This design was run with modified .lib files in place of the original ASAP7 PDK's. Gate delays, capacitances and power were changed (see the excerpt below), so these are not the results of the original ASAP7. The PDK's .lef, .gds and wire RC files are unchanged.

**src/rtl/sync_fifo_pkg.sv**
```systemverilog
// Shared definitions for the single-port-RAM FIFO controller.
//   OP_IDLE/OP_WR/OP_RD : encoding of the one RAM operation chosen each cycle
//   cnt_width()         : width of the occupancy count for a given RAM depth
package sync_fifo_pkg;

    localparam logic [1:0] OP_IDLE = 2'd0;
    localparam logic [1:0] OP_WR   = 2'd1;
    localparam logic [1:0] OP_RD   = 2'd2;

    // Holds 0..DEPTH+2 (RAM + in-flight read + 2-entry output buffer), plus a spare bit.
    function automatic int unsigned cnt_width(input int unsigned depth);
        return int'($clog2(depth + 2)) + 1;
    endfunction

endpackage

```
**src/rtl/sp_ram_fifo_ctrl_if.sv**
```systemverilog
// Push/pop stream bundle of the FIFO controller.
//   in_valid/in_ready/in_data     : push side
//   out_valid/out_ready/out_data  : show-ahead pop side
//   count                         : total entries held by the FIFO
// master = the user of the FIFO, slave = the FIFO controller.
interface sp_ram_fifo_ctrl_if
    import sync_fifo_pkg::*;
#(
    parameter int unsigned WIDTH = 8,
    parameter int unsigned DEPTH = 8
);
    localparam int unsigned CW = cnt_width(DEPTH);

    logic             in_valid;
    logic             in_ready;
    logic [WIDTH-1:0] in_data;
    logic             out_valid;
    logic             out_ready;
    logic [WIDTH-1:0] out_data;
    logic [CW-1:0]    count;

    modport master (
        output in_valid, in_data, out_ready,
        input  in_ready, out_valid, out_data, count
    );

    modport slave (
        input  in_valid, in_data, out_ready,
        output in_ready, out_valid, out_data, count
    );
endinterface

```
**src/rtl/sync_fifo_obuf.sv**
```systemverilog
// Two-entry show-ahead buffer between the RAM read port and the FIFO output.
//   clk, rst         : clock, synchronous active-high reset
//   wr_en, wr_data   : write port (RAM read data returning)
//   rd_valid/rd_ready/rd_data : pop port, rd_data is the head entry
//   fill             : entries held (0..2)
// rd_data keeps its last value once the buffer drains.
module sync_fifo_obuf #(
    parameter int unsigned WIDTH = 8
) (
    input  logic             clk,
    input  logic             rst,
    input  logic             wr_en,
    input  logic [WIDTH-1:0] wr_data,
    output logic             rd_valid,
    input  logic             rd_ready,
    output logic [WIDTH-1:0] rd_data,
    output logic [1:0]       fill
);
    logic [WIDTH-1:0] head_q;
    logic [WIDTH-1:0] tail_q;
    logic             head_vld;
    logic             tail_vld;
    logic             pop;

    assign pop = head_vld && rd_ready;

    // Head register feeds the output directly; tail only fills when head is occupied.
    always_ff @(posedge clk) begin
        if (rst) begin
            head_q   <= '0;
            tail_q   <= '0;
            head_vld <= 1'b0;
            tail_vld <= 1'b0;
        end else if (pop) begin
            if (tail_vld) begin
                head_q   <= tail_q;
                tail_q   <= wr_data;
                tail_vld <= wr_en;
            end else begin
                if (wr_en) begin
                    head_q <= wr_data;
                end
                head_vld <= wr_en;
            end
        end else if (wr_en) begin
            if (!head_vld) begin
                head_q   <= wr_data;
                head_vld <= 1'b1;
            end else begin
                tail_q   <= wr_data;
                tail_vld <= 1'b1;
            end
        end
    end

    assign rd_valid = head_vld;
    assign rd_data  = head_q;
    assign fill     = {1'b0, head_vld} + {1'b0, tail_vld};
endmodule

```
**src/rtl/sp_ram_fifo_ctrl.sv**
```systemverilog
// Synchronous FIFO controller driving an external single-port RAM.
//   clk, rst   : clock, synchronous active-high reset
//   bus        : push / show-ahead pop stream and occupancy count (slave side)
//   ram_cs, ram_wr, ram_addr, ram_wdata : RAM command, one op per cycle
//   ram_rdata  : RAM read data, valid the cycle after a read edge
// Prefetch reads win the RAM port over pushes, so streaming runs at one push per two cycles.
module sp_ram_fifo_ctrl
    import sync_fifo_pkg::*;
#(
    parameter  int unsigned WIDTH = 8,
    parameter  int unsigned DEPTH = 8,
    localparam int unsigned AW    = $clog2(DEPTH)
) (
    input  logic             clk,
    input  logic             rst,
    sp_ram_fifo_ctrl_if.slave bus,
    output logic             ram_cs,
    output logic             ram_wr,
    output logic [AW-1:0]    ram_addr,
    output logic [WIDTH-1:0] ram_wdata,
    input  logic [WIDTH-1:0] ram_rdata
);
    localparam int unsigned CW  = cnt_width(DEPTH);
    localparam int unsigned RCW = $clog2(DEPTH + 1);

    logic [AW-1:0]  wptr;
    logic [AW-1:0]  rptr;
    logic [RCW-1:0] ram_cnt;
    logic           rd_inflight;
    logic [CW-1:0]  count_q;
    logic [1:0]     obuf_cnt;
    logic           obuf_valid;
    logic           read_req;
    logic           push;
    logic           pop;
    logic [1:0]     op;

    // Prefetch whenever the RAM holds data and the buffer has room for one more return.
    assign read_req     = (ram_cnt != '0) && ((obuf_cnt + 2'(rd_inflight)) < 2'd2);
    assign bus.in_ready = !rst && (ram_cnt < RCW'(DEPTH)) && !read_req;
    assign push         = bus.in_valid && bus.in_ready;
    assign pop          = bus.out_valid && bus.out_ready;

    // Single-port arbitration.
    always_comb begin
        op = OP_IDLE;
        if (rst) begin
            op = OP_IDLE;
        end else if (read_req) begin
            op = OP_RD;
        end else if (push) begin
            op = OP_WR;
        end
    end

    assign ram_cs    = (op != OP_IDLE);
    assign ram_wr    = (op == OP_WR);
    assign ram_addr  = (op == OP_WR) ? wptr : rptr;
    assign ram_wdata = bus.in_data;

    // Pointers, RAM occupancy and the read-in-flight flag.
    always_ff @(posedge clk) begin
        if (rst) begin
            wptr        <= '0;
            rptr        <= '0;
            ram_cnt     <= '0;
            rd_inflight <= 1'b0;
        end else begin
            rd_inflight <= (op == OP_RD);
            if (op == OP_WR) begin
                wptr    <= wptr + AW'(1);
                ram_cnt <= ram_cnt + RCW'(1);
            end else if (op == OP_RD) begin
                rptr    <= rptr + AW'(1);
                ram_cnt <= ram_cnt - RCW'(1);
            end
        end
    end

    // Total occupancy, tracked at the stream boundary.
    always_ff @(posedge clk) begin
        if (rst) begin
            count_q <= '0;
        end else if (push && !pop) begin
            count_q <= count_q + CW'(1);
        end else if (pop && !push) begin
            count_q <= count_q - CW'(1);
        end
    end

    // Read data is only captured when a read was issued outside reset.
    sync_fifo_obuf #(.WIDTH(WIDTH)) u_obuf (
        .clk      (clk),
        .rst      (rst),
        .wr_en    (rd_inflight),
        .wr_data  (ram_rdata),
        .rd_valid (obuf_valid),
        .rd_ready (bus.out_ready),
        .rd_data  (bus.out_data),
        .fill     (obuf_cnt)
    );

    assign bus.out_valid = obuf_valid && !rst;
    assign bus.count     = rst ? '0 : count_q;
endmodule

```
**src/flat_wrapper.sv**
```systemverilog
// flat-port wrapper written by rule: the top's interface ports become plain ports
module sp_ram_fifo_ctrl_flat import sync_fifo_pkg::*;
#(
    parameter  int unsigned WIDTH = 8,
    parameter  int unsigned DEPTH = 8,
    localparam int unsigned AW    = $clog2(DEPTH)
)
  (clk, rst, ram_cs, ram_wr, ram_addr, ram_wdata, ram_rdata, bus_in_valid, bus_in_data, bus_out_ready, bus_in_ready, bus_out_valid, bus_out_data, bus_count);
  sp_ram_fifo_ctrl_if #(.WIDTH(WIDTH), .DEPTH(DEPTH)) bus_i ();
  input  logic clk;
  input  logic rst;
  output logic ram_cs;
  output logic ram_wr;
  output logic [AW-1:0] ram_addr;
  output logic [WIDTH-1:0] ram_wdata;
  input  logic [WIDTH-1:0] ram_rdata;
  input wire logic [$bits(bus_i.in_valid)-1:0] bus_in_valid;
  input wire logic [$bits(bus_i.in_data)-1:0] bus_in_data;
  input wire logic [$bits(bus_i.out_ready)-1:0] bus_out_ready;
  output wire logic [$bits(bus_i.in_ready)-1:0] bus_in_ready;
  output wire logic [$bits(bus_i.out_valid)-1:0] bus_out_valid;
  output wire logic [$bits(bus_i.out_data)-1:0] bus_out_data;
  output wire logic [$bits(bus_i.count)-1:0] bus_count;
  assign bus_i.in_valid = bus_in_valid;
  assign bus_i.in_data = bus_in_data;
  assign bus_i.out_ready = bus_out_ready;
  assign bus_in_ready = bus_i.in_ready;
  assign bus_out_valid = bus_i.out_valid;
  assign bus_out_data = bus_i.out_data;
  assign bus_count = bus_i.count;
  sp_ram_fifo_ctrl #(.WIDTH(WIDTH), .DEPTH(DEPTH)) u_core (.clk(clk), .rst(rst), .bus(bus_i), .ram_cs(ram_cs), .ram_wr(ram_wr), .ram_addr(ram_addr), .ram_wdata(ram_wdata), .ram_rdata(ram_rdata));
endmodule
```
**config.mk**
```make
export PLATFORM = asap7
export DESIGN_NAME = sp_ram_fifo_ctrl_flat
export DESIGN_NICKNAME = d
export VERILOG_FILES = /design/src/rtl/sync_fifo_pkg.sv /design/src/rtl/sp_ram_fifo_ctrl_if.sv /design/src/rtl/sync_fifo_obuf.sv /design/src/rtl/sp_ram_fifo_ctrl.sv /design/src/flat_wrapper.sv
export SDC_FILE = /design/constraint.sdc
export NUM_CORES = 1
export LEC_CHECK = 0
export BC_NLDM_LIB_FILES = /design/modified/asap7sc7p5t_AO_RVT_FF_nldm_211120.lib /design/modified/asap7sc7p5t_INVBUF_RVT_FF_nldm_220122.lib /design/modified/asap7sc7p5t_OA_RVT_FF_nldm_211120.lib /design/modified/asap7sc7p5t_SIMPLE_RVT_FF_nldm_211120.lib /design/modified/asap7sc7p5t_SEQ_RVT_FF_nldm_220123.lib
export BUFFER_PORTS_ARGS = -buffer_cell BUFx2_ASAP7_75t_R
export CAP_MARGIN = 40
export CELL_PAD_IN_SITES_DETAIL_PLACEMENT = 2
export CELL_PAD_IN_SITES_GLOBAL_PLACEMENT = 2
export CORE_MARGIN = 1
export CORE_UTILIZATION = 30
export CORNER = BC
export CTS_BUF_LIST = BUFx2_ASAP7_75t_R BUFx4_ASAP7_75t_R BUFx8_ASAP7_75t_R
export DETAILED_ROUTE_END_ITERATION = 10
export HOLD_SLACK_MARGIN = 10.0
export PLACE_DENSITY_LB_ADDON = 0.1
export SLEW_MARGIN = 25
export SYNTH_ARGS = -nofsm -noshare
export SYNTH_HDL_FRONTEND = slang
export SYNTH_HIERARCHICAL = 1
export SYNTH_MINIMUM_KEEP_SIZE = 0
export SYNTH_SLANG_ARGS = --single-unit
```
**constraint.sdc**
```tcl
# times in ps, capacitances in fF
create_clock -name clk -period 430 [get_ports clk]
set_clock_uncertainty 20 [all_clocks]
set_input_delay 86 -clock clk [delete_from_list [all_inputs] [get_ports clk]]
set_output_delay 86 -clock clk [all_outputs]
set_load 2 [all_outputs]
```
**asap7_excerpts/config.mk**
```make
# From asap7/config.mk (excerpt)
# A value set with ?= is a default, which the design's own settings replace.
export DONT_USE_CELLS          = *x1p*_ASAP7* *xp*_ASAP7*
export DONT_USE_CELLS          += SDF* ICG*
export IO_PLACER_H             ?= M4
export IO_PLACER_V             ?= M5
export PLACE_DENSITY ?= 0.60
export MIN_ROUTING_LAYER       ?= M2
export MIN_CLK_ROUTING_LAYER   ?= M4
export MAX_ROUTING_LAYER       ?= M7
```
**asap7_excerpts/tech.lef**
```lef
# From asap7/lef/asap7_tech_1x_201209.lef (excerpt)
LAYER M2
  TYPE ROUTING ;
  DIRECTION HORIZONTAL ;
  WIDTH 0.018 ;
  PITCH 0.045 0.036 ;
END M2
LAYER M3
  TYPE ROUTING ;
  DIRECTION VERTICAL ;
  PITCH 0.036 ;
  WIDTH 0.018 ;
END M3
LAYER M4
  TYPE ROUTING ;
  DIRECTION HORIZONTAL ;
  PITCH 0.048 ;
  WIDTH 0.024 ;
END M4
LAYER M5
  TYPE ROUTING ;
  DIRECTION VERTICAL ;
  PITCH 0.048 ;
  WIDTH 0.024 ;
END M5
LAYER M6
  TYPE ROUTING ;
  DIRECTION HORIZONTAL ;
  PITCH 0.064 ;
  WIDTH 0.032 ;
END M6
LAYER M7
  TYPE ROUTING ;
  DIRECTION VERTICAL ;
  PITCH 0.064 ;
  WIDTH 0.032 ;
  TYPE ROUTING ;
  DIRECTION VERTICAL ;
END M7
# From asap7/lef/asap7sc7p5t_28_R_1x_220121a.lef (excerpt)
SITE asap7sc7p5t
  CLASS CORE ;
  SIZE 0.054 BY 0.270 ;
END asap7sc7p5t
```
**asap7_excerpts/setRC.tcl**
```tcl
# From asap7/setRC.tcl (excerpt)
# Resistance in kohm and capacitance in fF, per um of wire. Final timing uses extracted values instead.
set_layer_rc -layer M2 -resistance 4.62311E-02 -capacitance 1.84542E-01
set_layer_rc -layer M3 -resistance 3.63251E-02 -capacitance 1.53955E-01
set_layer_rc -layer M4 -resistance 2.03083E-02 -capacitance 1.89434E-01
set_layer_rc -layer M5 -resistance 1.93005E-02 -capacitance 1.71593E-01
set_layer_rc -layer M6 -resistance 1.18619E-02 -capacitance 1.76146E-01
set_layer_rc -layer M7 -resistance 1.25311E-02 -capacitance 1.47030E-01
set_wire_rc -signal -resistance 3.23151E-02 -capacitance 1.73323E-01
set_wire_rc -clock -resistance 5.13971E-02 -capacitance 1.44549E-01
```
**asap7_excerpts/modified/cells.lib**
```liberty
/* modified .lib: these are not the original PDK's values */
/* Excerpt of the modified library that the flow read. It holds, for a selection of cell families,
   the type with the most total area after synthesis of run 1. Some cells of the worst setup path
   after synthesis of run 1 are included. Some of that path's arcs have their delay table, with only
   the index points near the path's slews and loads. Of an arc's conditions, only those that set its
   delay on the path are kept. Further tables are examples, with their first few index points only.
   Units and nominal conditions, the same in each file, are given once. Other cells, attributes and
   tables are omitted. */
/* /design/modified/asap7sc7p5t_AO_RVT_FF_nldm_211120.lib (modified) */
library (asap7sc7p5t_AO_RVT_FF_nldm_211120) {
  delay_model : table_lookup;
  capacitive_load_unit (1,ff);
  leakage_power_unit : "1pW";
  time_unit : "1ps";
  voltage_unit : "1V";
  input_threshold_pct_fall : 50;
  input_threshold_pct_rise : 50;
  nom_voltage : 0.77;
  output_threshold_pct_fall : 50;
  output_threshold_pct_rise : 50;
  slew_lower_threshold_pct_fall : 10;
  slew_lower_threshold_pct_rise : 10;
  slew_upper_threshold_pct_fall : 90;
  slew_upper_threshold_pct_rise : 90;
  lu_table_template (delay_template_7x7_x1) {
    variable_1 : input_net_transition;
    variable_2 : total_output_net_capacitance;
  }
  power_lut_template (power_template_7x7_x1) {
    variable_1 : input_transition_time;
    variable_2 : total_output_net_capacitance;
  }
  cell (AO211x2_ASAP7_75t_R) {
    area : 0.23328;
    leakage_power () {
      value : 51.1418;
    }
    pin (Y) {
      direction : output;
      function : "(A1 * A2) + (B) + (C)";
      max_capacitance : 92.16;
      internal_power () {
        related_pin : "C";
        when : "(!A1 * !A2 * !B)";
        rise_power (power_template_7x7_x1) {
          index_1 ("5, 10, 20");
          index_2 ("1.44, 2.88, 5.76");
          values ( \
            "0.127788, 0.134064, 0.141807", \
            "0.12039, 0.126207, 0.133938", \
            "0.113726, 0.117526, 0.123364" \
          );
        }
      }
    }
    pin (A1) {
      direction : input;
      capacitance : 1.15889;
    }
    pin (A2) {
      direction : input;
      capacitance : 1.09815;
    }
    pin (B) {
      direction : input;
      capacitance : 1.04839;
    }
    pin (C) {
      direction : input;
      capacitance : 1.09512;
    }
  }
  cell (AO21x1_ASAP7_75t_R) {
    area : 0.08748;
    pin (Y) {
      direction : output;
      function : "(A1 * A2) + (B)";
      max_capacitance : 46.08;
      timing () {
        related_pin : "B";
        timing_sense : positive_unate;
        timing_type : combinational;
        when : "(!A1 * A2)";
        cell_fall (delay_template_7x7_x1) {
          index_1 ("10, 20");
          index_2 ("0.72, 1.44");
          values ( \
            "17.2277, 19.5654", \
            "19.4626, 21.8234" \
          );
        }
      }
    }
    pin (A1) {
      direction : input;
      capacitance : 0.719209;
    }
    pin (A2) {
      direction : input;
      capacitance : 0.735641;
    }
    pin (B) {
      direction : input;
      capacitance : 0.735977;
    }
  }
}
/* /design/modified/asap7sc7p5t_INVBUF_RVT_FF_nldm_220122.lib (modified) */
library (asap7sc7p5t_INVBUF_RVT_FF_nldm_211120) {
  lu_table_template (delay_template_7x7_x1) {
    variable_1 : input_net_transition;
    variable_2 : total_output_net_capacitance;
  }
  cell (BUFx2_ASAP7_75t_R) {
    area : 0.0729;
    leakage_power () {
      value : 34.7914;
    }
    pin (Y) {
      direction : output;
      function : "A";
      max_capacitance : 92.16;
      timing () {
        related_pin : "A";
        timing_sense : positive_unate;
        timing_type : combinational;
        cell_rise (delay_template_7x7_x1) {
          index_1 ("20, 40, 80, 160");
          index_2 ("5.76, 11.52, 23.04");
          values ( \
            "18.5598, 24.6882, 36.7448", \
            "21.5597, 27.7465, 39.8084", \
            "25.5203, 31.6614, 43.7967", \
            "30.6577, 36.794, 48.8489" \
          );
        }
      }
    }
    pin (A) {
      direction : input;
      capacitance : 0.750155;
    }
  }
  cell (INVx1_ASAP7_75t_R) {
    area : 0.04374;
    leakage_power () {
      value : 12.3942;
    }
    pin (Y) {
      direction : output;
      function : "!A";
      max_capacitance : 46.08;
    }
    pin (A) {
      direction : input;
      capacitance : 0.752088;
    }
  }
  cell (INVx5_ASAP7_75t_R) {
    area : 0.10206;
    pin (Y) {
      direction : output;
      function : "!A";
      max_capacitance : 184.32;
      timing () {
        related_pin : "A";
        timing_sense : negative_unate;
        timing_type : combinational;
        cell_rise (delay_template_7x7_x1) {
          index_1 ("10, 20, 40");
          index_2 ("5.76, 11.52");
          values ( \
            "9.81232, 13.7149", \
            "12.8656, 17.8174", \
            "17.0108, 23.7247" \
          );
        }
      }
    }
    pin (A) {
      direction : input;
      capacitance : 3.55126;
    }
  }
}
/* /design/modified/asap7sc7p5t_OA_RVT_FF_nldm_211120.lib (modified) */
library (asap7sc7p5t_OA_RVT_FF_nldm_211120) {
  lu_table_template (delay_template_7x7_x1) {
    variable_1 : input_net_transition;
    variable_2 : total_output_net_capacitance;
  }
  cell (OA211x2_ASAP7_75t_R) {
    area : 0.11664;
    leakage_power () {
      value : 45.0467;
    }
    pin (Y) {
      direction : output;
      function : "(A1 * B * C) + (A2 * B * C)";
      max_capacitance : 92.16;
      timing () {
        related_pin : "A1";
        timing_sense : positive_unate;
        timing_type : combinational;
        cell_rise (delay_template_7x7_x1) {
          index_1 ("5, 10");
          index_2 ("1.44, 2.88, 5.76");
          values ( \
            "13.7449, 15.7929, 19.1754", \
            "14.7529, 16.7329, 20.1317" \
          );
        }
      }
    }
    pin (A1) {
      direction : input;
      capacitance : 0.643988;
    }
    pin (A2) {
      direction : input;
      capacitance : 0.678799;
    }
    pin (B) {
      direction : input;
      capacitance : 0.52005;
    }
    pin (C) {
      direction : input;
      capacitance : 0.532241;
    }
  }
}
/* /design/modified/asap7sc7p5t_SIMPLE_RVT_FF_nldm_211120.lib (modified) */
library (asap7sc7p5t_SIMPLE_RVT_FF_nldm_250407) {
  lu_table_template (delay_template_7x7) {
    variable_1 : input_net_transition;
    variable_2 : total_output_net_capacitance;
  }
  power_lut_template (power_template_7x7) {
    variable_1 : input_transition_time;
    variable_2 : total_output_net_capacitance;
  }
  cell (AND2x2_ASAP7_75t_R) {
    area : 0.08748;
    cell_leakage_power : 39.2975;
    leakage_power () {
      value : 39.2975;
    }
    pin (Y) {
      direction : output;
      function : "(A * B)";
      max_capacitance : 92.16;
      timing () {
        related_pin : "A";
        timing_sense : positive_unate;
        timing_type : combinational;
        cell_rise (delay_template_7x7) {
          index_1 ("10, 20");
          index_2 ("2.88, 5.76, 11.52");
          values ( \
            "14.154, 17.527, 23.7046", \
            "15.5264, 18.9095, 25.0956" \
          );
        }
      }
    }
    pin (A) {
      direction : input;
      capacitance : 0.752151;
    }
    pin (B) {
      direction : input;
      capacitance : 0.767425;
    }
  }
  cell (FAx1_ASAP7_75t_R) {
    area : 0.20412;
    cell_leakage_power : 65.4435;
    leakage_power () {
      value : 65.4435;
    }
    pin (CON) {
      direction : output;
      function : "(!A * !B) + (!A * !CI) + (!B * !CI)";
      max_capacitance : 46.08;
    }
    pin (SN) {
      direction : output;
      function : "(A * B * !CI) + (A * !B * CI) + (!A * B * CI) + (!A * !B * !CI)";
      max_capacitance : 46.08;
      timing () {
        related_pin : "CI";
        timing_sense : non_unate;
        timing_type : combinational;
        cell_fall (delay_template_7x7) {
          index_1 ("20, 40, 80, 160");
          index_2 ("0.72, 1.44, 2.88");
          values ( \
            "26.5577, 34.6303, 50.4238", \
            "31.1004, 39.6761, 55.8032", \
            "37.765, 47.7424, 65.6182", \
            "47.1664, 59.0492, 80.1087" \
          );
        }
      }
    }
    pin (A) {
      direction : input;
      capacitance : 2.86059;
    }
    pin (B) {
      direction : input;
      capacitance : 3.13877;
    }
    pin (CI) {
      direction : input;
      capacitance : 2.31181;
    }
  }
  cell (NAND2x1_ASAP7_75t_R) {
    area : 0.08748;
    cell_leakage_power : 46.7346;
    leakage_power () {
      value : 46.7346;
    }
    pin (Y) {
      direction : output;
      function : "(!A) + (!B)";
      max_capacitance : 46.08;
      timing () {
        related_pin : "A";
        timing_sense : negative_unate;
        timing_type : combinational;
        cell_rise (delay_template_7x7) {
          index_1 ("20, 40, 80");
          index_2 ("0.72, 1.44");
          values ( \
            "13.1549, 15.7193", \
            "17.647, 20.9427", \
            "24.211, 28.5339" \
          );
        }
      }
      internal_power () {
        related_pin : "B";
        rise_power (power_template_7x7) {
          index_1 ("5, 10");
          index_2 ("0.72, 1.44");
          values ( \
            "0.253812, 0.277499", \
            "0.231492, 0.252042" \
          );
        }
      }
    }
    pin (A) {
      direction : input;
      capacitance : 1.28399;
    }
    pin (B) {
      direction : input;
      capacitance : 1.28585;
    }
  }
  cell (NOR2x1_ASAP7_75t_R) {
    area : 0.08748;
    cell_leakage_power : 22.9365;
    leakage_power () {
      value : 22.9365;
    }
    pin (Y) {
      direction : output;
      function : "(!A * !B)";
      max_capacitance : 46.08;
      timing () {
        related_pin : "B";
        timing_sense : negative_unate;
        timing_type : combinational;
        cell_fall (delay_template_7x7) {
          index_1 ("5, 10, 20");
          index_2 ("0.72, 1.44");
          values ( \
            "7.0328, 9.25734", \
            "8.65436, 11.0682", \
            "10.7486, 13.9403" \
          );
        }
      }
    }
    pin (A) {
      direction : input;
      capacitance : 1.13302;
    }
    pin (B) {
      direction : input;
      capacitance : 1.14836;
    }
  }
  cell (OR3x1_ASAP7_75t_R) {
    area : 0.08748;
    cell_leakage_power : 36.4034;
    leakage_power () {
      value : 36.4034;
    }
    pin (Y) {
      direction : output;
      function : "(A) + (B) + (C)";
      max_capacitance : 46.08;
      timing () {
        related_pin : "B";
        timing_sense : positive_unate;
        timing_type : combinational;
        cell_fall (delay_template_7x7) {
          index_1 ("10, 20");
          index_2 ("1.44, 2.88");
          values ( \
            "22.6043, 26.8148", \
            "24.7802, 28.9998" \
          );
        }
      }
    }
    pin (A) {
      direction : input;
      capacitance : 0.647158;
    }
    pin (B) {
      direction : input;
      capacitance : 0.607055;
    }
    pin (C) {
      direction : input;
      capacitance : 0.639805;
    }
  }
  cell (XOR2x2_ASAP7_75t_R) {
    area : 0.16038;
    cell_leakage_power : 116.713;
    leakage_power () {
      value : 116.713;
    }
    pin (Y) {
      direction : output;
      function : "(A * !B) + (!A * B)";
      max_capacitance : 92.16;
      timing () {
        related_pin : "B";
        timing_sense : non_unate;
        timing_type : combinational;
        cell_rise (delay_template_7x7) {
          index_1 ("20, 40");
          index_2 ("1.44, 2.88");
          values ( \
            "22.3983, 24.4708", \
            "25.8971, 27.9603" \
          );
        }
      }
    }
    pin (A) {
      direction : input;
      capacitance : 1.43399;
    }
    pin (B) {
      direction : input;
      capacitance : 1.55771;
    }
  }
}
/* /design/modified/asap7sc7p5t_SEQ_RVT_FF_nldm_220123.lib (modified) */
library (asap7sc7p5t_SEQ_RVT_FF_nldm_220123) {
  lu_table_template (delay_template_7x7) {
    variable_1 : input_net_transition;
    variable_2 : total_output_net_capacitance;
  }
  power_lut_template (passive_power_template_7x1) {
    variable_1 : input_transition_time;
  }
  cell (DFFHQNx1_ASAP7_75t_R) {
    area : 0.2916;
    leakage_power () {
      value : 111.517;
    }
    pin (QN) {
      direction : output;
      function : "IQN";
      max_capacitance : 46.08;
      timing () {
        related_pin : "CLK";
        timing_sense : non_unate;
        timing_type : rising_edge;
        cell_rise (delay_template_7x7) {
          index_1 ("5, 10");
          index_2 ("2.88, 5.76");
          values ( \
            "58.2701, 70.7598", \
            "60.3789, 72.8967" \
          );
        }
      }
    }
    pin (CLK) {
      direction : input;
      capacitance : 0.689053;
      internal_power () {
        when : "(!D * !QN)";
        fall_power (passive_power_template_7x1) {
          index_1 ("5, 10");
          values ( \
            "0.635046, 0.62992" \
          );
        }
      }
    }
    pin (D) {
      direction : input;
      capacitance : 0.820182;
    }
    ff (IQN,IQNN) {
      clocked_on : "CLK";
      next_state : "!D";
    }
  }
}
```
# results with the modified .lib
Yosys cells after proc, flatten, opt, wreduce, memory -nomap -nowiden
Index checks and enable logic that the tools add are counted.
Widths: inputs -> output; s select.
- add/subtract/negate cells: 8
- multipliers: 0
- div/mod/pow operators: 0
- magnitude comparators: 2
- eq/ne operators: 5
- shift operators: 0
- mux-type cells: 25
- bitwise gates (word level): 1
- reductions and logical operators: 25
- operator list (cell ; number):
    $mux 8 ; 9
    $mux 5 ; 3
    $reduce_bool 2->1 ; 6
    $logic_and 1x1->1 ; 9
    $mux 1 ; 8
    $mux 4 ; 2
    $add 3x1->3 const B ; 2
    $reduce_and 2->1 ; 3
    $reduce_and 3->1 ; 2
    $add 5x1->5 const B ; 1
    $sub 5x1->5 const B ; 1
    $add 4x1->4 const B ; 1
    $logic_not 1->1 ; 4
    $lt 4x4->1 const B ; 1
    $mux 2 ; 2
    $ne 2x2->1 const B ; 2
    $reduce_bool 4->1 ; 1
    $sub 4x1->4 const B ; 1
    $mux 3 ; 1
    $add 1x1->2 ; 1
    $add 2x1->2 ; 1
    $eq 2x1->1 const B ; 1
    $eq 2x2->1 const B ; 1
    $lt 2x2->1 const B ; 1
    other kinds (2) ; 2
- bits in registers: 34
- bits in latches: 0
- memory bits (writable): 0
- ROM bits: 0
- bits of input ports: 20
- output and inout bits: 28
- memories: 0

Depth between registers and ports, before layout
Gate-level depths: netlist of run 1.
- depth in word-level cells: 13
- depth in mapped cells: 14
- gate-level depth less buffers: 13

Cells and area by module
The synthesis of run 1 kept the hierarchy.
- by module, submodules not included (module ; instances ; cells an instance ; area each (um2)):
    sp_ram_fifo_ctrl ; 1 ; 122 ; 14.653
    sync_fifo_obuf ; 1 ; 97 ; 13.501

Least setup slack after synthesis of run 1
No wires, ideal clock.
- path kind: register to register
- from: register u_core.u_obuf.head_vld (netlist: u_core/u_obuf/rd_valid)
- to: register u_core.count_q[2]
- library setup time: 13.4 ps
- data arrival time: 340.0 ps
- data required time: 396.6 ps
- slack: 56.6 ps
- stages on the path, launching flop included: 14
- path buffers: 1
- clock period less this slack: 373.4 ps
- cells stage by stage: DFFHQNx1 -> BUFx2 -> XOR2x2 -> INVx1 -> OR3x1 -> AO31x2 -> INVx5 -> AND2x2 -> INVx1 -> FAx1 -> FAx1 -> NAND2x1 -> NOR2x1 -> AO21x1
- cells in the longest elaborated chain, start to end: 10
- RTL lines (element ; RTL line ; source):
    from (decl) ; sync_fifo_obuf.sv:21 ; logic head_vld;
    from (signal assigned) ; sync_fifo_obuf.sv:43 ; head_vld <= wr_en;
    $add 1x1->2 * ; sync_fifo_obuf.sv:58 ; assign fill = {1'b0, head_vld} + {1'b0, tail_vld};
    via u_core.obuf_cnt[0] ; sp_ram_fifo_ctrl.sv:31 ; logic [1:0] obuf_cnt;
    $add 2x1->2 * ; sp_ram_fifo_ctrl.sv:39 ; assign read_req = (ram_cnt != '0) && ((obuf_cnt + 2'(rd_inflight)) < 2'd2);
    $lt 2x2->1 * ; sp_ram_fifo_ctrl.sv:39 ;
    $logic_and 1x1->1 * ; sp_ram_fifo_ctrl.sv:39 ;
    $logic_not 1->1 * ; sp_ram_fifo_ctrl.sv:40 ; assign bus.in_ready = !rst && (ram_cnt < RCW'(DEPTH)) && !read_req;
    $logic_and 1x1->1 * ; sp_ram_fifo_ctrl.sv:40 ;
    $logic_and 1x1->1 * ; sp_ram_fifo_ctrl.sv:41 ; assign push = bus.in_valid && bus.in_ready;
    $logic_not 1->1 ; sp_ram_fifo_ctrl.sv:86 ; end else if (pop && !push) begin
    $logic_and 1x1->1 ; sp_ram_fifo_ctrl.sv:86 ;
    $reduce_bool 2->1 (no line) ; n/a ;
    to (signal assigned) ; sp_ram_fifo_ctrl.sv:85 ; count_q <= count_q + CW'(1);
    to (signal assigned) ; sp_ram_fifo_ctrl.sv:87 ; count_q <= count_q - CW'(1);
    to (decl) ; sp_ram_fifo_ctrl.sv:30 ; logic [CW-1:0] count_q;
The timed path passes the listed nets; every way through them passes the cells marked *.
A chain may end at the register's enable or synchronous reset.

Worst setup path in the final report of run 1
- from: register u_core.u_obuf.tail_vld
- to: output ram_cs
- cells in the longest elaborated chain, start to end: 11
- RTL lines (element ; RTL line ; source):
    from (decl) ; sync_fifo_obuf.sv:22 ; logic tail_vld;
    from (signal assigned) ; sync_fifo_obuf.sv:38 ; tail_vld <= wr_en;
    $add 1x1->2 * ; sync_fifo_obuf.sv:58 ;
    via u_core.obuf_cnt[1] ; sp_ram_fifo_ctrl.sv:31 ;
    $add 2x1->2 * ; sp_ram_fifo_ctrl.sv:39 ;
    $lt 2x2->1 * ; sp_ram_fifo_ctrl.sv:39 ;
    $logic_and 1x1->1 * ; sp_ram_fifo_ctrl.sv:39 ;
    $logic_not 1->1 ; sp_ram_fifo_ctrl.sv:40 ;
    $logic_and 1x1->1 ; sp_ram_fifo_ctrl.sv:40 ;
    $logic_and 1x1->1 ; sp_ram_fifo_ctrl.sv:41 ;
    $mux 1 ; sp_ram_fifo_ctrl.sv:51 ; end else if (push) begin
    $mux 2 * ; sp_ram_fifo_ctrl.sv:49 ; end else if (read_req) begin
    $mux 2 * ; sp_ram_fifo_ctrl.sv:47 ; if (rst) begin
    $reduce_bool 2->1 * ; sp_ram_fifo_ctrl.sv:56 ; assign ram_cs = (op != OP_IDLE);
    to (decl) ; flat_wrapper.sv:12 ; output logic ram_cs;
Marked as above.

Cells and area after synthesis of run 1, for the excerpt's cell types
- instances and area (cell type ; number ; area of all instances (um2)):
    DFFHQNx1 ; 34 ; 9.914
    AO211x2 ; 8 ; 1.866
    NAND2x1 ; 20 ; 1.750
    AO21x1 ; 15 ; 1.312
    INVx1 ; 29 ; 1.268
    OA211x2 ; 10 ; 1.166
    BUFx2 ; 14 ; 1.021
    AND2x2 ; 11 ; 0.962
    NOR2x1 ; 10 ; 0.875
    XOR2x2 ; 4 ; 0.642
    FAx1 ; 3 ; 0.612
    OR3x1 ; 6 ; 0.525
    INVx5 ; 2 ; 0.204
    types not in the excerpt (21) ; 53 ; 6.036
    total ; 219 ; 28.154

Worst setup path after synthesis of run 1, arc by arc
No wires, ideal clock.
- path kind: register to register
- clock arrival at the launching flip-flop: 0.0 ps
- arcs (cell type ; timing arc ; edge in and out ; input transition (ps) ; output load (fF) ; arc delay (ps)):
    DFFHQNx1 ; CLK -> QN ; rise -> rise ; 0.0 ; 5.26 ; 66.5
    BUFx2 ; A -> Y ; rise -> rise ; 53.7 ; 11.69 ; 29.3
    XOR2x2 ; B -> Y ; rise -> rise ; 30.1 ; 2.30 ; 25.4
    INVx1 ; A -> Y ; rise -> fall ; 9.8 ; 1.38 ; 9.6
    OR3x1 ; B -> Y ; fall -> fall ; 11.5 ; 2.02 ; 24.6
    AO31x2 ; A2 -> Y ; fall -> fall ; 15.2 ; 6.89 ; 25.3
    INVx5 ; A -> Y ; fall -> rise ; 21.3 ; 8.66 ; 15.7
    AND2x2 ; A -> Y ; rise -> rise ; 19.6 ; 3.89 ; 16.7
    INVx1 ; A -> Y ; rise -> fall ; 12.4 ; 2.31 ; 13.2
    FAx1 ; CI -> CON ; fall -> rise ; 17.4 ; 3.59 ; 28.2
    FAx1 ; CI -> SN ; rise -> fall ; 49.7 ; 1.24 ; 39.2
    NAND2x1 ; A -> Y ; fall -> rise ; 28.8 ; 1.15 ; 16.8
    NOR2x1 ; B -> Y ; rise -> fall ; 18.2 ; 0.74 ; 10.4
    AO21x1 ; B -> Y ; fall -> fall ; 16.6 ; 0.82 ; 19.0
- data arrival time: 340.0 ps
- data required time: 396.6 ps
- slack: 56.6 ps

# results with the modified .lib
==> metrics.cfg, run 1 <==
[floorplanning]
die_h_microns = 11.7
rows = 35
die_width_microns = 11.7
ios = 48
coreArea_sq_um = 90.8
die_area_sq_um = 137
start_util = 0.310

[grt]
grtUsagem3 = 0.0943
grtUsageTotal = 0.0530
first_global_vias = 1870
grt_max_degree = 17
grt_overflow = 0
top_usage_layer = M2
use_m4 = 0.0219
grt.m2_usage = 0.126
grt_pass1_wl_microns = 918

[setup_path]
start_kind = register
endpoint_kind = output pin
critical-path-top-delay-family = flip-flops
timing.critical_path.required_ps = 324
path_buf_inv = 3
critical-path-slowest-cell = DFFHQNx1
cp_max_fo = 13
critical_path_arrival_ps = 264
crit_chain = NOR2x2, INVx1, AO21x1, AO31x2, BUFx3, OAI21x1, BUFx2
slowest_delay_ps = 82
crit_type = reg -> out

[timing]
setup_violations = 0
tns_ps = 0
hold_viol = 0
slew_headroom = 0.763
rsz0062_at_grt = false
slew_viol_final = 0
worstMarginPinSlew_ps = 76.0
min_period_over_period = 0.861
max_freq_mhz = 2700
min_period_ps = 370

[yosys]
synth_common_cells = DFFHQNx1, INVx1, NAND2x1, AO21x1, BUFx2
ys_top_cells_by_area = DFFHQNx1, AO211x2, NAND2x1
synth_cells = 219
synth.distinct_cells = 34
yosysTopAreaCell = DFFHQNx1
syn_avg_cell_area_sq_um = 0.129
synth_ff_type = DFFHQNx1
synth_nets = 242
yosys.cell_count.top_type = DFFHQNx1
yosysTopAreaCellShare = 0.352
yosysSeqAreaShare = 0.352
ys_seq_elements = 34
async_reset_ff_frac = 0
netlist_area_sq_um = 28.2
yosysWarnings = 34

[cts]
clk_pin_slew_ps = 24
cts_num_sinks = 34
cts_setup_buffers = 0
cts.path.max_buffers = 2
cts_resized = 0
htreeDepth = 2
root_buffer = BUFx2
cts_buffers = 5
clock_latency_ps = 32
cts_tree = done
ctsHoldBuffers = 0

[routing]
drtPass1Iterations = 2
wl_m4_microns = 38
m2Wirelength_microns = 259
drc = 0
drt-wirelength-per-cell_microns = 1.79
ant_nets = 0
totalWireLength_microns = 565
avgViaCountPerCell = 5.93
dr_wl_m3_microns = 248
dr.first_iter.drc_count = 62
vias = 1875

[worst_hold_path]
min_path_type = reg -> reg

[power_and_ir_drop]
peakVddDrop_uv = 2040
finalPower_uw = 459
p_leak_nw = 10.8
pwr_density_cell_mw_per_mm2 = 14300

[placed_design]
gp_congestion = 0.497
hpwl_microns = 423
port_buffers = 31

[cells_and_area]
layout-drive-gt1-share = 0.394
fin_nets = 268
antennaDiodeCount = 0
final_util = 0.354
nFillCells = 538
syn_to_final_growth_pct = 14.1

[run_status]
status = finished, final reports clean

[flow_run]
maxCapViolCount = 0

placed cells by master, fill, tap and decap left out, drive strengths merged:
master / n
OA211: 10
AND5: 2
AND3: 8
NAND2: 22
AOI21: 5
NAND3: 1
XNOR2: 2
AO211: 8
NOR2: 12
OR2: 2
AND2: 12
OR4: 3
DFFHQN: 34
OA21: 6
AO32: 8
OAI21: 3
BUF: 41
AO31: 1
FA: 3
OR3: 6
INV: 36
AO21: 15
XOR2: 4
OA22: 1
AND4: 1
metal layers:
layer	share of wire	vias up
M5	0.034	2
M7	0	-
M3	0.44	63
M6	0	0
M2	0.46	1006
M1	-	772
M4	0.067	32
worst paths after layout:
path | startpoint | endpoint | slack, ps | cells after the start
max | u_core/u_obuf/tail_vld$_SDFFE_PP0P_ | ram_cs | 60 | 7
min | u_core/count_q[4]$_SDFFE_PP0P_ | u_core/count_q[4]$_SDFFE_PP0P_ | 36 | 2
max reg2reg | u_core/u_obuf/tail_vld$_SDFFE_PP0P_ | u_core/count_q[3]$_SDFFE_PP0P_ | 77 | 13
min reg2reg | u_core/count_q[4]$_SDFFE_PP0P_ | u_core/count_q[4]$_SDFFE_PP0P_ | 36 | 2
sequential cells by signal (all words and copies together) (netlist names):
signal / cells
u_core/u_obuf/tail_vld: 1
u_core/rd_inflight: 1
u_core/u_obuf/rd_data: 8
u_core/ram_cnt: 4
u_core/rptr: 3
u_core/u_obuf/tail_q: 8
u_core/u_obuf/rd_valid: 1
u_core/count_q: 5
u_core/wptr: 3
worst min-delay path, delay by kind of cell, from the launching register on:
family / cells / cell delay, ps
AO/OA/AOI/OAI: 1 / 7
flip-flops: 1 / 61
AND/OR/NAND/NOR: 1 / 7
report_power, final:
group	internal [mW]	switching, mW	total, mW
Clock	0.0137	0.0528	0.0665
Sequential	0.148	0.0308	0.179
Combinational	0.0708	0.142	0.213
stage by stage:
step | setup WS [ps] | area [sq um] | hold slack, ps | std cells
4_1_cts | 59.2 | 32.1 | 36.4 | 316
3_3_place_gp | 66.0 | 31.6 | 35.5 | 308
3_5_place_dp | 64.1 | 31.6 | 34.9 | 308
5_1_grt | 48.6 | 32.1 | 38.8 | 316
6_report | 59.6 | 32.1 | 35.9 | 316
2_1_floorplan | 56.6 | 28.2 | 32.4 | 219
cell type report:
type	instances	area (sq um)	area share
Multi-Input combinational cell	135	15.3	0.477
Sequential cell	34	9.91	0.309
Timing Repair Buffer	35	2.61	0.0813
Tap cell	70	2.04	0.0635
Inverter	34	1.68	0.0522
Clock buffer	6	0.437	0.0136
Clock inverter	2	0.131	0.00409
kinds of logic after synthesis:
| group | after synthesis | synth area share |
|---|---|---|
| AND/OR/NAND/NOR | 69 | 0.231 |
| flip-flops | 34 | 0.352 |
| AO/OA/AOI/OAI | 57 | 0.256 |
| buffers and inverters | 50 | 0.104 |
| adder cells (fa/ha/maj) | 3 | 0.0218 |
| XOR/XNOR | 6 | 0.0347 |
Power figures use the tool's default switching activity.
==> inputs of run 2 (changes only) <==
BUFFER_PORTS_ARGS = -buffer_cell BUFx4_ASAP7_75t_R   (was -buffer_cell BUFx2_ASAP7_75t_R)
# results with the modified .lib
==> metrics.cfg, run 2 (synthesis gave the netlist of run 1 again) <==
[run_status]
status = finished, final reports clean

[power_and_ir_drop]
p_seq_frac = 0.382  ; -0.009
peakVddDrop_uv = 2050  ; +0.80%
clkPwrFrac = 0.140  ; -0.005
internal_power_uw = 243  ; +4.4%
pwr_density_cell_mw_per_mm2 = 14200  ; -0.81%
p_sw_uw = 224  ; -0.50%
power.share.switching = 0.480  ; -0.0120
p_leak_nw = 11.3  ; +3.9%
combPwrFrac = 0.478  ; +0.014

[setup_path]
crit_type = reg -> out
critical_path_arrival_ps = 266  ; +2 ps
timing.critical_path.required_ps = 324  ; about the same
start_kind = register
endpoint_kind = output pin
r2r_cells = 12  ; -1
rrSetupSlack_ps = 74  ; -2 ps
reg2reg_from = u_core/u_obuf/tail_vld$_SDFFE_PP0P_
reg2reg_to = u_core/count_q[2]$_SDFFE_PP0P_
cp_max_fo = 13  ; unchanged

[cts]
htreeDepth = 2  ; unchanged
cts_resized = 0  ; unchanged
clk_pin_slew_ps = 23  ; about the same
root_buffer = BUFx2
cts_setup_buffers = 0  ; unchanged
cts.path.max_buffers = 2  ; unchanged
cts_tree = done
cts_num_sinks = 34  ; unchanged
clock_latency_ps = 32  ; about the same
cts_buffers = 5  ; unchanged
ctsHoldBuffers = 0  ; unchanged

[routing]
dr.first_iter.drc_count = 23  ; -63%
totalWireLength_microns = 554  ; -1.9%
vias = 1861  ; -0.75%
m2Wirelength_microns = 251  ; -3.1%
drt-wirelength-per-cell_microns = 1.75  ; -1.9%
drtPass1Iterations = 3  ; +1
drc = 0  ; unchanged
dr_wl_m3_microns = 255  ; +2.8%
ant_nets = 0  ; unchanged
wl_m4_microns = 29  ; -24%
avgViaCountPerCell = 5.89  ; -0.75%

[timing]
timing.final.ws_setup_ps = 57.8  ; -1.87 ps
rsz0062_at_grt = false
tns_ps = 0  ; unchanged
max_freq_mhz = 2690  ; -0.50%
setup_violations = 0  ; unchanged
worstMarginPinSlew_ps = 70.4  ; -5.64 ps
slew_viol_final = 0  ; unchanged
min_period_over_period = 0.866  ; +0.00435
hold_viol = 0  ; unchanged
min_period_ps = 372  ; +1.87 ps
slew_headroom = 0.780  ; +0.0176

[cells_and_area]
syn_to_final_growth_pct = 17.3
final_common_cell = DFFHQNx1
fin_nets = 268  ; unchanged
most-common-layout-cells = DFFHQNx1, BUFx4, INVx1
antennaDiodeCount = 0  ; unchanged
layout-drive-gt1-share = 0.394  ; unchanged

[grt]
grt_pass1_wl_microns = 927  ; +0.98%
grt_overflow = 0  ; unchanged
first_global_vias = 1978  ; +5.8%
grt_max_degree = 17  ; unchanged
grtUsageTotal = 0.0527  ; -0.000316

[placed_design]
gp_congestion = 0.495  ; -0.42%
place_ws_ps = 51.3  ; -12.8 ps
port_buffers = 31  ; unchanged
hpwl_microns = 421  ; -0.59%

[worst_hold_path]
holdPathEnd = u_core/count_q[4]$_SDFFE_PP0P_
min_path_cells = 2  ; unchanged
min_from = u_core/count_q[4]$_SDFFE_PP0P_
min_path_type = reg -> reg

[floorplanning]
die_width_microns = 11.7  ; unchanged
coreArea_sq_um = 90.8  ; unchanged
start_util = 0.310  ; unchanged
die_h_microns = 11.7  ; unchanged
die_area_sq_um = 137  ; unchanged
ios = 48  ; unchanged
rows = 35  ; unchanged

[flow_run]
maxCapViolCount = 0  ; unchanged

## run 2: cell types whose count changed in the layout (fill, tap and decap cells not counted)
cell,previous run,this run
BUFx2,37,6
BUFx4,0,31
## run 2: metrics by stage
step / instance area, sq um / total power [mW] / hold slack (ps) / instances / utilization
floorplan: 28.2 / 0.363 / 32.4 / 219 / -
global placement: 32.5 / 0.410 / 35.0 / 308 / 0.357
detailed placement: 32.5 / 0.410 / 35.2 / 308 / 0.357
CTS: 33.0 / 0.475 / 36.6 / 316 / 0.364
global route: 33.0 / 0.490 / 39.2 / 316 / 0.364
finish: 33.0 / 0.468 / 35.9 / 316 / 0.364
## run 2: per-layer routing
metal	global-route usage	up-vias
M1	-	773
M2	0.118	1008
M3	0.102	48
M4	0.0210	30
M5	0.0147	2
M6	0.000465	0
M7	0	-
## run 2: how the worst max path moves through the flow
stage               slack (ps)                                start                        endpoint  cells past startpoint
floorplan                   57  u_core/u_obuf/rd_valid$_SDFFE_PP0P_  u_core/count_q[2]$_SDFFE_PP0P_                     13
global placement            56                                  rst  u_core/count_q[2]$_SDFFE_PP0P_                     12
detailed placement          51                                  rst  u_core/count_q[2]$_SDFFE_PP0P_                     12
CTS                         54  u_core/u_obuf/tail_vld$_SDFFE_PP0P_                          ram_cs                      7
global route                45  u_core/u_obuf/tail_vld$_SDFFE_PP0P_                          ram_cs                      7
finish                      58  u_core/u_obuf/tail_vld$_SDFFE_PP0P_                          ram_cs                      7
## run 2: cell type report
cell class,instances,area (sq um)
clock inverter,2,0.131
clock buffer,6,0.437
timing repair buffer,35,3.51
sequential,34,9.91
multi-input combinational,135,15.3
fill,558,57.8
tap,70,2.04
inverter,34,1.68
## run 2: power groups by stage
stage               Combinational (mW)  Sequential (mW)  Clock [mW]
floorplan                        0.182            0.181           0
global placement                 0.226            0.184           0
detailed placement               0.226            0.184           0
CTS                              0.227            0.179      0.0684
global route                     0.237            0.182      0.0717
finish                           0.223            0.179      0.0654
## run 2: worst max-delay path: stages, from the launching register on
cell and delay [ps]:
DFFHQNx1 82, NOR2x2 26, INVx1 18, AO21x1 21, AO31x2 24, BUFx3 24, OAI21x1 16, BUFx4 19
==> inputs of run 3 (changes only) <==
CELL_PAD_IN_SITES_DETAIL_PLACEMENT = not set   (was 2)
CELL_PAD_IN_SITES_GLOBAL_PLACEMENT = not set   (was 2)
CTS_BUF_LIST = BUFx8_ASAP7_75t_R BUFx16f_ASAP7_75t_R   (was BUFx2_ASAP7_75t_R BUFx4_ASAP7_75t_R BUFx8_ASAP7_75t_R)
PLACE_DENSITY_LB_ADDON = not set   (was 0.1)
# results with the modified .lib
==> metrics.cfg, run 3 (synthesis gave the netlist of run 1 again) <==
[run_status]
status = finished, final reports clean

[floorplanning]
die_width_microns = 11.7  ; unchanged
start_util = 0.310  ; unchanged
rows = 35  ; unchanged
die_h_microns = 11.7  ; unchanged
coreArea_sq_um = 90.8  ; unchanged
die_area_sq_um = 137  ; unchanged
ios = 48  ; unchanged

[timing]
slew_viol_final = 0  ; unchanged
hold_viol = 0  ; unchanged
timing.final.ws_setup_ps = 37.6  ; -20.2 ps
slew_headroom = 0.778  ; -0.00168
setup_violations = 0  ; unchanged
min_period_ps = 392  ; +20.2 ps
rsz0062_at_grt = false
tns_ps = 0  ; unchanged
min_period_over_period = 0.913  ; +0.0469
max_freq_mhz = 2550  ; -5.1%
worstMarginPinSlew_ps = 70.9  ; +0.538 ps

[routing]
drc = 0  ; unchanged
ant_nets = 0  ; unchanged
dr.first_iter.drc_count = 77  ; +230%
totalWireLength_microns = 491  ; -11%
drtPass1Iterations = 4  ; +1
drt-wirelength-per-cell_microns = 1.56  ; -11%
vias = 1893  ; +1.7%
avgViaCountPerCell = 6.03  ; +2.4%

[cts]
clock_latency_ps = 30  ; -3 ps
cts_num_sinks = 34  ; unchanged
cts_resized = 0  ; unchanged
clk_pin_slew_ps = 11  ; -13 ps
cts.path.max_buffers = 2  ; unchanged
cts_setup_buffers = 0  ; unchanged
root_buffer = BUFx8
cts_buffers = 5  ; unchanged
ctsHoldBuffers = 0  ; unchanged
htreeDepth = 2  ; unchanged
cts_tree = done

[grt]
grt_overflow = 0  ; unchanged
grt_pass1_wl_microns = 801  ; -14%
grt_max_degree = 17  ; unchanged
grtUsageTotal = 0.0455  ; -0.00714
first_global_vias = 1757  ; -11%

[cells_and_area]
most-common-layout-cells = DFFHQNx1, BUFx4, INVx1
syn_to_final_growth_pct = 18.6
layout-drive-gt1-share = 0.389  ; -0.00496
design_area_sq_um = 33.4  ; +1.1%
final_common_cell = DFFHQNx1
fin_nets = 266  ; -0.75%
antennaDiodeCount = 0  ; unchanged

[power_and_ir_drop]
peakVddDrop_uv = 2720  ; +33%
pwr_density_cell_mw_per_mm2 = 14900  ; +5.5%
p_leak_nw = 11.4  ; +1.3%
finalPower_uw = 499  ; +6.6%

[setup_path]
critical_path_arrival_ps = 286  ; +20 ps
reg2reg_to = u_core/count_q[2]$_SDFFE_PP0P_
reg2reg_from = u_core/u_obuf/tail_vld$_SDFFE_PP0P_
r2r_cells = 12  ; unchanged
timing.critical_path.required_ps = 324  ; about the same
rrSetupSlack_ps = 52  ; -22 ps
endpoint_kind = output pin
start_kind = register
crit_type = reg -> out
cp_max_fo = 13  ; unchanged

[worst_hold_path]
holdPathEnd = u_core/count_q[4]$_SDFFE_PP0P_
min_from = u_core/count_q[4]$_SDFFE_PP0P_
min_path_type = reg -> reg
min_path_cells = 2  ; unchanged

[placed_design]
gp_congestion = 0.516  ; +4.3%
placed_area_sq_um = 32.3  ; -0.54%
place_ws_ps = 46.3  ; -4.99 ps
hpwl_microns = 361  ; -14%
port_buffers = 31  ; unchanged

[flow_run]
maxCapViolCount = 0  ; unchanged

## run 3: cell count changes in the layout (fill, tap and decap cells not counted), sizes merged
cell	previous run	this run
BUF	41	38
INV	36	37
## run 3: worst max path at each step
| stage | start | end | slack, ps | depth (start not counted) |
|---|---|---|---|---|
| CTS | u_core/u_obuf/tail_vld$_SDFFE_PP0P_ | ram_cs | 37 | 7 |
| global placement | u_core/u_obuf/tail_vld$_SDFFE_PP0P_ | u_core/count_q[2]$_SDFFE_PP0P_ | 54 | 12 |
| finish | u_core/u_obuf/tail_vld$_SDFFE_PP0P_ | ram_cs | 38 | 7 |
| detailed placement | u_core/u_obuf/tail_vld$_SDFFE_PP0P_ | u_core/count_q[2]$_SDFFE_PP0P_ | 46 | 12 |
| global route | u_core/u_obuf/tail_vld$_SDFFE_PP0P_ | ram_cs | 26 | 7 |
| floorplan | u_core/u_obuf/rd_valid$_SDFFE_PP0P_ | u_core/count_q[2]$_SDFFE_PP0P_ | 57 | 13 |
## run 3: stage by stage
stage | hold slack [ps] | util | std cells
after floorplan | 32.4 | - | 219
after global placement | 33.4 | 0.355 | 306
after detailed placement | 34.3 | 0.355 | 306
after CTS | 35.1 | 0.368 | 314
after global routing | 38.0 | 0.368 | 314
final | 35.3 | 0.368 | 314
## run 3: power breakdown
part           switching, mW  internal (mW)
logic                  0.142         0.0802
clock network         0.0590         0.0375
registers             0.0297          0.150
total                  0.231          0.267
## run 3: cell type report
class / count / area, sq um
Multi-Input combinational cell: 135 / 15.3
Inverter: 34 / 1.68
Timing Repair Buffer: 33 / 3.34
Fill cell: 442 / 57.4
Clock inverter: 3 / 0.233
Sequential cell: 34 / 9.91
Clock buffer: 5 / 0.875
Tap cell: 70 / 2.04
## run 3: worst max-delay path: stages (launching register included)
cell and delay (ps):
DFFHQNx1 78, NOR2x2 45, INVx1 24, AO21x1 22, AO31x2 25, BUFx3 23, OAI21x1 17, BUFx4 19
## run 3: per-layer routing
layer  vias up  GRT usage  wire [microns]
M1         769          -               -
M2         988      0.104             209
M3         106     0.0796             212
M4          26     0.0245              52
M5           4     0.0156              16
M6           0   0.000929               0
M7           -          0               0
